--- src/rtl/rr_alu_ctl_seq.sv ---
// Control-step sequencer for Mini-SRC three-register ALU instructions (fetch T0..T2, execute T3..T5).
// Define RR_SEQ_MULDIV_EN to add mul/div sequencing through T6 with LO/HI capture.
module rr_alu_ctl_seq #(
  parameter int unsigned DATA_W    = 32,
  parameter int unsigned OPC_W     = 5,
  parameter int unsigned REG_FLD_W = 4,
  localparam int unsigned NREGS    = 2**REG_FLD_W
) (
  input  logic              Clock,
  input  logic              clear,
  input  logic              start,
  input  logic              mem_rdy,
  input  logic [DATA_W-1:0] ir_in,
  output logic              busy,
  output logic              done,
  output logic              err,
  output logic              PCout,
  output logic              Zlowout,
  output logic              Zhighout,
  output logic              MDRout,
  output logic              MARin,
  output logic              Zin,
  output logic              PCin,
  output logic              MDRin,
  output logic              IRin,
  output logic              Yin,
  output logic              LOin,
  output logic              HIin,
  output logic              IncPC,
  output logic              Read,
  output logic [OPC_W-1:0]  alu_op,
  output logic [NREGS-1:0]  reg_in,
  output logic [NREGS-1:0]  reg_out
);

  localparam int unsigned RA_MSB = DATA_W - OPC_W - 1;
  localparam int unsigned RB_MSB = RA_MSB - REG_FLD_W;
  localparam int unsigned RC_MSB = RB_MSB - REG_FLD_W;
  localparam int unsigned RC_LSB = RC_MSB - REG_FLD_W + 1;

  typedef enum logic [3:0] {
    S_IDLE, S_T0, S_T1, S_T1W, S_T2, S_T3, S_T4, S_T5, S_T6
  } state_t;

  state_t state, state_nx;

  logic [OPC_W-1:0]     opcode;
  logic [REG_FLD_W-1:0] ra, rb, rc;
  logic                 is_alu, is_muldiv, is_legal;
  logic                 unused_ir_lo;

  assign opcode = ir_in[DATA_W-1 -: OPC_W];
  assign ra     = ir_in[RA_MSB -: REG_FLD_W];
  assign rb     = ir_in[RB_MSB -: REG_FLD_W];
  assign rc     = ir_in[RC_MSB -: REG_FLD_W];
  assign unused_ir_lo = ^ir_in[RC_LSB-1:0];

  // Supported R-type ALU opcodes form the contiguous range add (3) .. rol (11).
  assign is_alu = (opcode >= OPC_W'(3)) && (opcode <= OPC_W'(11));

`ifdef RR_SEQ_MULDIV_EN
  assign is_muldiv = (opcode == OPC_W'(15)) || (opcode == OPC_W'(16));
`else
  assign is_muldiv = 1'b0;
`endif

  assign is_legal = is_alu || is_muldiv;

  function automatic logic [NREGS-1:0] onehot(input logic [REG_FLD_W-1:0] idx);
    return NREGS'(1) << idx;
  endfunction

  // State register with synchronous clear.
  always_ff @(posedge Clock) begin
    if (clear) state <= S_IDLE;
    else       state <= state_nx;
  end

  // Next-state and Moore strobe decode from state plus IR fields.
  always_comb begin
    state_nx = state;
    busy     = (state != S_IDLE);
    done     = 1'b0;
    err      = 1'b0;
    PCout    = 1'b0;
    Zlowout  = 1'b0;
    Zhighout = 1'b0;
    MDRout   = 1'b0;
    MARin    = 1'b0;
    Zin      = 1'b0;
    PCin     = 1'b0;
    MDRin    = 1'b0;
    IRin     = 1'b0;
    Yin      = 1'b0;
    LOin     = 1'b0;
    HIin     = 1'b0;
    IncPC    = 1'b0;
    Read     = 1'b0;
    alu_op   = '0;
    reg_in   = '0;
    reg_out  = '0;

    case (state)
      S_IDLE: begin
        if (start) state_nx = S_T0;
      end
      S_T0: begin
        PCout    = 1'b1;
        MARin    = 1'b1;
        IncPC    = 1'b1;
        Zin      = 1'b1;
        state_nx = S_T1;
      end
      S_T1: begin
        Zlowout  = 1'b1;
        PCin     = 1'b1;
        Read     = 1'b1;
        MDRin    = 1'b1;
        state_nx = mem_rdy ? S_T2 : S_T1W;
      end
      // Fetch stall: keep reading, but the incremented PC was already loaded in T1.
      S_T1W: begin
        Read  = 1'b1;
        MDRin = 1'b1;
        if (mem_rdy) state_nx = S_T2;
      end
      S_T2: begin
        MDRout   = 1'b1;
        IRin     = 1'b1;
        state_nx = S_T3;
      end
      S_T3: begin
        if (is_legal) begin
          Yin      = 1'b1;
          reg_out  = is_muldiv ? onehot(ra) : onehot(rb);
          state_nx = S_T4;
        end else begin
          err      = 1'b1;
          state_nx = S_IDLE;
        end
      end
      S_T4: begin
        Zin      = 1'b1;
        alu_op   = opcode;
        reg_out  = is_muldiv ? onehot(rb) : onehot(rc);
        state_nx = S_T5;
      end
      S_T5: begin
        Zlowout = 1'b1;
        alu_op  = opcode;
`ifdef RR_SEQ_MULDIV_EN
        if (is_muldiv) begin
          LOin     = 1'b1;
          state_nx = S_T6;
        end else begin
          reg_in   = onehot(ra);
          done     = 1'b1;
          state_nx = start ? S_T0 : S_IDLE;
        end
`else
        reg_in   = onehot(ra);
        done     = 1'b1;
        state_nx = start ? S_T0 : S_IDLE;
`endif
      end
`ifdef RR_SEQ_MULDIV_EN
      S_T6: begin
        Zhighout = 1'b1;
        HIin     = 1'b1;
        done     = 1'b1;
        alu_op   = opcode;
        state_nx = start ? S_T0 : S_IDLE;
      end
`endif
      default: state_nx = S_IDLE;
    endcase
  end

endmodule

--- config.mk ---
export PLATFORM = ihp-sg13g2
export DESIGN_NAME = rr_alu_ctl_seq
export DESIGN_NICKNAME = d
export VERILOG_FILES = /design/src/rtl/rr_alu_ctl_seq.sv
export SDC_FILE = /design/constraint.sdc
export NUM_CORES = 1
export LEC_CHECK = 0
export ABC_AREA = 1
export BUFFER_PORTS_ARGS = -buffer_cell sg13g2_buf_2
export CAP_MARGIN = 30
export CORE_AREA = 20 20 83 86
export DETAILED_ROUTE_END_ITERATION = 12
export DIE_AREA = 0 0 103 106
export HOLD_SLACK_MARGIN = 0.15
export PLACE_DENSITY = 0.79
export SLEW_MARGIN = 20
export SYNTH_ARGS = -nofsm -noshare
export SYNTH_HDL_FRONTEND = slang
export SYNTH_SLANG_ARGS = --single-unit
--- constraint.sdc ---
create_clock -name Clock -period 1.36 [get_ports Clock]
set_clock_uncertainty 0.2 [all_clocks]
set_input_delay 0.204 -clock Clock [delete_from_list [all_inputs] [get_ports Clock]]
set_output_delay 0.204 -clock Clock [all_outputs]
set_load 0.005 [all_outputs]
==> flow_summary.ini, run 1 <==
[detailed_routing]
via_per_inst = 5.65
post-route-drc-count = 0
drt-total-wl_um = 6140
ant_nets = 0
vias = 1436
route.metal3.wl_um = 1830
wl_per_cell_um = 24.2
first_iter_violations = 72
wl_metal2_um = 4030
firstDrtPassIters = 4
route.metal4.wl_um = 285

[yosys]
synth_seq_cells = 3
yosysWarnings = 1
seq_area_frac_synth_pct = 9.77
syn_avg_cell_area_um2 = 9.64
ys_types = 25
synth.top_cells.by_area = nand2_1, nand4_1, nor4_1, nand3_1, dfrbpq_1
synth.largest_area_cell = nand2_1
syn_inst = 156
synth_top_area_share_pct = 12.1
synth_area_um2 = 1500

[timing]
setup_slack_ns = -0.178
slew_viol_final = 0
min_period_ns = 1.54
fin_tns_setup_ns = -1.04
rsz0062_at_grt = yes
hold_viol = 0
drv_fanout = 0
max_freq_ghz = 0.650
worstMarginPinSlew_ns = 0.241
setup_viol = 21
worst_slew_margin_rel_pct = 90.4
min_period_over_period_pct = 113

[clock_tree]
tritoncts = built
root_buffer = buf_2
htreeDepth = 1
cts_max_path_buffers = 2
clkLatencyLatePin_ns = 0.13
cts_buffers = 3
clock-sinks = 3
clk_pin_slew_worst_paths_ns = 0.03

[global_routing]
antenna_found_initial = 0
grt_start_max_net_pins = 9
overflow = 0
grt_pass1_wl_um = 8190
first_global_vias = 1226
globalRouteTotalUtil_pct = 6.89

[die]
rows = 16
core_um2 = 3770
ioPinCount = 90
n_tap_cell = 0
chipHeight_um = 106
die-area_um2 = 10900
initial_core_util_pct = 39.9
die_width_um = 103

[placement]
io_buffers = 71
place.gp.congestion = 0.541
pre_cts_ws_ns = 0.0542
hpwl_um = 4510
place_inst = 232

[layout]
diodes = 0
area_growth_pct = 76.2
reg.largest.list = state: 3 flops
regMostFlops = state
fin_cells = 254
final_cell_mix = buf_2, nand2_1, buf_1
nets = 291
layout-drive-gt1-share_pct = 46.5
largest_register_ffs = 3
final_util_pct = 70.2
final_common_cell = buf_2

[power_and_ir_drop]
leakage_uw = 0.0889
power_uw = 471
pwr_density_cell_nw_per_um2 = 178
peakVddDrop_uv = 4260

[setup_path]
crit_chain = inv_2 -> nand3_1 -> nor2_2 -> buf_2 -> nand4_1 -> nand2_1 -> buf_2
crit_top_cell = buf_2
path_class = reg -> out
cp_max_fo = 6
cp-start-kind = flip-flop
critical_path_required_ns = 0.96
end_kind = output port
slowest_delay_ns = 0.20
cp_slowest_cell = dfrbpq_2
critPathArrivalTime_ns = 1.13

[status]
status = complete, but fails checks
violations = negative setup slack

[job]
maxCapViolCount = 0

[hold_path]
hold_path.class = in -> reg
## cell usage after synthesis (all sizes together)
cell	n
nand3b	1
nor2b	11
nor4	16
buf	15
nor3	9
tiehi	1
nand3	18
inv	17
a21oi	5
dfrbpq	3
nand4	16
nand2b	2
tielo	1
nand2	29
nor2	11
or2	1
## layout make-up
| type | count | area, um^2 |
|---|---|---|
| Clock buffer | 3 | 27.2 |
| Tie cell | 6 | 43.5 |
| Fill cell | 207 | 1120 |
| Timing Repair Buffer | 105 | 1030 |
| Multi-Input combinational cell | 119 | 1290 |
| Inverter | 17 | 107 |
| Clock inverter | 1 | 5.44 |
| Sequential cell | 3 | 152 |
## stage by stage
step	area [um^2]	hold WS [ns]
floorplan	1530	0.0567
global placement	2170	0.134
detailed placement	2170	0.137
CTS	2510	0.163
global route	2650	0.173
finish	2650	0.164
## worst max-delay path, delay by kind of cell, from the launching register on
kind                   cells  cell delay (ns)
buffers and inverters      3             0.26
AND/OR/NAND/NOR            4             0.54
flip-flops                 1             0.20
## cells by family after synthesis
group,after synthesis,share of synthesized area [%]
AO/OA/AOI/OAI,5,3.38
buffers and inverters,32,15.6
flip-flops,3,9.77
other,2,0.965
AND/OR/NAND/NOR,114,70.3
## worst paths after layout
kind,start,to,slack [ns],cells past startpoint
worst min register to register,state[1],state[0],0.28,4
worst max-delay path,state[0],reg_out[4],-0.18,7
worst max register to register,state[0],state[1],0.20,10
worst min-delay path,start,state[2],0.16,5
## report_power, final
part           switching (uW)  total [uW]  internal [uW]
Sequential               10.8         152            141
Combinational             140         249            109
Clock                    25.3        70.4           45.1
Total                     176         471            295
## per-layer routing
metal   global-route usage (%)  share of wire (%)
Metal2                    23.0                 66
Metal3                    7.04                 30
Metal4                       0                4.6
Metal5                       0                  0
## what timing repair did
| item | 4_1_cts | 5_1_grt |
|---|---|---|
| endpoints found under the setup margin | 32 | 33 |
| hold buffers | 2 | 0 |
| endpoints found under the hold margin | 3 | 0 |
| cloned | 0 | 0 |
| setup buffers | 11 | 6 |
| pin swaps | 17 | 7 |
| gates resized for setup | 17 | 12 |
Power figures use the tool's default switching activity.
==> run 2, diff against run 1 <==
--- a/config.mk
+++ b/config.mk
@@ -12,6 +12,7 @@
 export DETAILED_ROUTE_END_ITERATION = 12
 export DIE_AREA = 0 0 103 106
 export HOLD_SLACK_MARGIN = 0.15
+export MAX_ROUTING_LAYER = Metal4
 export PLACE_DENSITY = 0.79
 export SLEW_MARGIN = 20
 export SYNTH_ARGS = -nofsm -noshare
==> flow_summary.ini, run 2 (synthesized netlist as in run 1, its figures left out) <==
[status]
status = complete, but fails checks
violations = negative setup slack

[timing]
setup_viol = 24
worst_slew_margin_rel_pct = 90.4
rsz0062_at_grt = yes
min_period_ns = 1.53
slew_viol_final = 0
min_period_over_period_pct = 112
max_freq_ghz = 0.655
worstMarginPinSlew_ns = 0.240
drv_fanout = 0
setup_slack_ns = -0.167
hold_viol = 0

[detailed_routing]
route.metal3.wl_um = 1840
drt-total-wl_um = 6130
post-route-drc-count = 0
wl_per_cell_um = 24.1
firstDrtPassIters = 4
route.metal4.wl_um = 259
first_iter_violations = 84
via_per_inst = 5.64
ant_nets = 0
wl_metal2_um = 4030
routed.top_layer = Metal4
vias = 1433

[layout]
area_growth_pct = 76.2
final_cell_mix = buf_2, nand2_1, buf_1
regMostFlops = state
fin_cells = 254
final_common_cell = buf_2
final_util_pct = 70.2
reg.largest.list = state: 3 flops
nets = 291
diodes = 0
layout-drive-gt1-share_pct = 46.5
largest_register_ffs = 3

[setup_path]
critPathArrivalTime_ns = 1.12
critical_path_required_ns = 0.96
path_delay_family = simple AND/OR/NAND/NOR gates
rrSetupSlack_ns = 0.19
critical_path_depth = 7
cp-start-kind = flip-flop
path_class = reg -> out
worstSetupStartpoint = state[0]
r2r-end = state[1]
crit_buf_inv = 3
crit_path_end = reg_out[4]
cp_slowest_cell = dfrbpq_2
r2r-start = state[0]
slowest_delay_ns = 0.20
crit_chain = inv_2 -> nand3_1 -> nor2_2 -> buf_2 -> nand4_1 -> nand2_1 -> buf_2
crit_top_cell = buf_2
end_kind = output port
rr_worst_depth = 10
cp_max_fo = 6

[clock_tree]
cts_max_path_buffers = 2
clock-sinks = 3
clk_pin_slew_worst_paths_ns = 0.03
htreeDepth = 1
clkLatencyLatePin_ns = 0.13
tritoncts = built
root_buffer = buf_2
cts_buffers = 3

[placement]
place.gp.congestion = 0.678
place_inst = 232
io_buffers = 71
hpwl_um = 4510

[global_routing]
overflow = 0
first_global_vias = 1234
antenna_found_initial = 0
grt_start_max_net_pins = 9
globalRouteTotalUtil_pct = 9.68
grt_pass1_wl_um = 8200

[power_and_ir_drop]
p_seq_share_pct = 32.1
p_clk_share_pct = 15.2
pwr_density_cell_nw_per_um2 = 178
power_frac_comb_pct = 52.8
power.switching_uw = 178
leakage_uw = 0.0889
switching_share_pct = 37.6
intPower_uw = 295
power_uw = 473
peakVddDrop_uv = 4270

[die]
ioPinCount = 90
die_width_um = 103
rows = 16
initial_core_util_pct = 39.9
chipHeight_um = 106
n_tap_cell = 0
core_um2 = 3770
die-area_um2 = 10900

[job]
maxCapViolCount = 0

[hold_path]
hold_path.class = in -> reg
==> run 2: per-stage QoR <==
stage               hold WS (ns)  setup WS (ns)  setup TNS, ns  cell area [um^2]
floorplan                 0.0567          0.175              0              1530
global placement           0.134         0.0567              0              2170
detailed placement         0.137         0.0542              0              2170
CTS                        0.163        -0.0266         -0.108              2510
global route               0.173         -0.251          -3.28              2650
finish                     0.163         -0.167          -1.08              2650
==> run 2: how the worst min path moves through the flow <==
| stage | endpoint | startpoint | depth (start not counted) |
|---|---|---|---|
| after floorplan | state[0] | clear | 1 |
| after global placement | state[2] | clear | 2 |
| after detailed placement | state[2] | clear | 2 |
| after CTS | state[2] | start | 5 |
| after global routing | state[2] | start | 5 |
| final | state[2] | start | 5 |
==> run 2: worst reg2reg max path, delay by kind of cell, from the launching register on <==
family,cells,stage delay [ns]
AND/OR/NAND/NOR,6,0.40
flip-flops,1,0.21
buffers and inverters,4,0.26
==> run 2: area by class of cell <==
type	instances	area, um^2
flip-flops and latches	3	152
inverters	17	107
repair buffers	105	1030
tie cells	6	43.5
fillers	207	1120
clock buffers	3	27.2
multi-input cells	119	1290
clock inverters	1	5.44
==> run 2: what timing repair did <==
| item | in CTS | in global routing |
|---|---|---|
| gates cloned | 0 | 0 |
| gates resized for setup | 17 | 12 |
| setup buffers | 11 | 6 |
| endpoints found under the hold margin | 3 | 0 |
| pin swaps | 17 | 7 |
| hold buffers | 2 | 0 |
| endpoints found under the setup margin | 32 | 33 |
==> run 2: power by group through the flow <==
stage                     Sequential (uW)  Combinational (uW)  Clock [uW]
final                                 152                 249        71.6
after global routing                  153                 270        75.7
after CTS                             151                 232        71.1
after detailed placement              150                 213           0
after global placement                150                 208           0
after floorplan                       153                 117           0
==> run 2: metal layers <==
layer | track usage, % | vias to the layer above
Metal1 | - | 728
Metal2 | 23.0 | 646
Metal3 | 7.04 | 59
Metal4 | 0 | 0
Metal5 | - | -
==> run 3, diff against run 2 <==
==> constraint.sdc (replaced) <==
create_clock -name Clock -period 1.36 [get_ports Clock]
set_clock_uncertainty 0.2 [all_clocks]
set_input_delay 0.136 -clock Clock [delete_from_list [all_inputs] [get_ports Clock]]
set_output_delay 0.136 -clock Clock [all_outputs]
set_load 0.005 [all_outputs]
==> flow_summary.ini, run 3 (synthesized netlist as in run 1, its figures left out) <==
[status]
status = complete, but fails checks
violations = negative setup slack

[job]
maxCapViolCount = 0

[power_and_ir_drop]
peakVddDrop_uv = 4050
power.switching_uw = 175
leakage_uw = 0.0948
pwr_density_cell_nw_per_um2 = 195
p_seq_share_pct = 32.4
p_clk_share_pct = 15.1
switching_share_pct = 36.6
intPower_uw = 303
power_frac_comb_pct = 52.5

[timing]
min_period_ns = 1.37
slew_viol_final = 0
setup_viol = 4
rsz0062_at_grt = yes
min_period_over_period_pct = 101
max_freq_ghz = 0.729
worstMarginPinSlew_ns = 0.201
setup_slack_ns = -0.0125
worst_slew_margin_rel_pct = 92.0
fin_tns_setup_ns = -0.0284
drv_fanout = 0
hold_viol = 0

[hold_path]
whs_path_depth = 5
hold_start = start
hold_path.class = in -> reg
hold_end = state[0]

[layout]
final_common_cell = buf_2
multiInputGateArea_um2 = 1200
area_growth_pct = 63.4
largest_register_ffs = 3
diodes = 0
nFillCells = 228
reg.largest.list = state: 3 flops
regMostFlops = state
seq_area_um2 = 152
layout-drive-gt1-share_pct = 41.9
nets = 285
final_cell_mix = buf_2, nand2_1, buf_1

[global_routing]
grt_start_max_net_pins = 9
overflow = 0
grt_pass1_wl_um = 7880
first_global_vias = 1255
antenna_found_initial = 0
globalRouteTotalUtil_pct = 9.14

[setup_path]
path_delay_family = simple AND/OR/NAND/NOR gates
cp_slowest_cell = dfrbpq_2
critical_path_required_ns = 1.02
r2r-start = state[1]
rr_worst_depth = 7
crit_buf_inv = 2
critPathArrivalTime_ns = 1.04
rrSetupSlack_ns = 0.30
crit_chain = buf_8 -> nand2_2 -> nor2_2 -> nand2b_2 -> nor4_1 -> buf_2
slowest_delay_ns = 0.23
end_kind = output port
cp-start-kind = flip-flop
cp_max_fo = 8
path_class = reg -> out
r2r-end = state[2]

[detailed_routing]
via_per_inst = 5.41
vias = 1342
drt-total-wl_um = 5500
post-route-drc-count = 0
wl_per_cell_um = 22.2
firstDrtPassIters = 4
ant_nets = 0
first_iter_violations = 73

[clock_tree]
tritoncts = built
clkLatencyLatePin_ns = 0.13
clock-sinks = 3
clk_pin_slew_worst_paths_ns = 0.03
cts_max_path_buffers = 2
htreeDepth = 1
root_buffer = buf_2
cts_buffers = 3

[placement]
place.gp.congestion = 0.676
hpwl_um = 4380
io_buffers = 71
pre_cts_ws_ns = 0.0907

[die]
ioPinCount = 90
die-area_um2 = 10900
n_tap_cell = 0
core_um2 = 3770
initial_core_util_pct = 39.9
chipHeight_um = 106
die_width_um = 103
rows = 16
[run 3: per-layer routing]
layer | routed length (um) | vias to the layer above | GRT usage, %
Metal1 | - | 717 | -
Metal2 | 3620 | 591 | 20.8
Metal3 | 1720 | 34 | 7.31
Metal4 | 161 | 0 | 0
Metal5 | 0 | - | -
[run 3: area by class of cell]
type,instances,area share (%)
clock buffer,3,1.11
clock inverter,1,0.221
inverter,17,4.50
multi-input combinational,119,48.6
sequential,3,6.20
tie,6,1.77
timing repair buffer,99,37.6
[run 3: worst reg2reg max path, stage by stage, from the launching register on]
cell and delay (ns):
dfrbpq_2 0.22, inv_4 0.03, nor2b_2 0.10, nand3_1 0.14
buf_1 0.12, nand2_1 0.04, nand2_1 0.04, nor2_1 0.05
[run 3: power groups by stage]
stage / Sequential [uW] / Clock, uW / Combinational [uW]
CTS: 155 / 73.8 / 215
global placement: 156 / 0 / 194
finish: 155 / 72.4 / 251
detailed placement: 156 / 0 / 195
floorplan: 153 / 0 / 117
global route: 156 / 80.4 / 276
[run 3: how the worst max path moves through the flow]
stage,to,cells past startpoint,slack (ns),startpoint
after CTS,reg_out[10],8,0.005,state[1]
after floorplan,reg_out[9],7,0.24,state[1]
final,reg_in[0],6,-0.01,state[1]
after detailed placement,reg_out[11],6,0.09,state[0]
after global routing,reg_in[8],6,-0.1,state[2]
after global placement,reg_out[12],6,0.08,state[0]
[run 3: repair_timing]
item                       4_1_cts  5_1_grt
gates resized for setup          3       15
setup endpoints to repair       16       23
hold endpoints to repair         3        0
hold buffers                     4        0
setup buffers                    3       11
pin swaps                        2       12
[run 3: through the flow]
step                      hold slack (ns)  cell area (um^2)  cells  util, %  power (uW)
after floorplan                   -0.0113              1530    160        -         269
after global placement             0.0666              2130    227     56.5         349
after detailed placement           0.0678              2130    227     56.5         352
after CTS                           0.211              2260    238     59.9         444
after global routing                0.152              2460    248     65.1         513
final                               0.107              2460    248     65.1         479
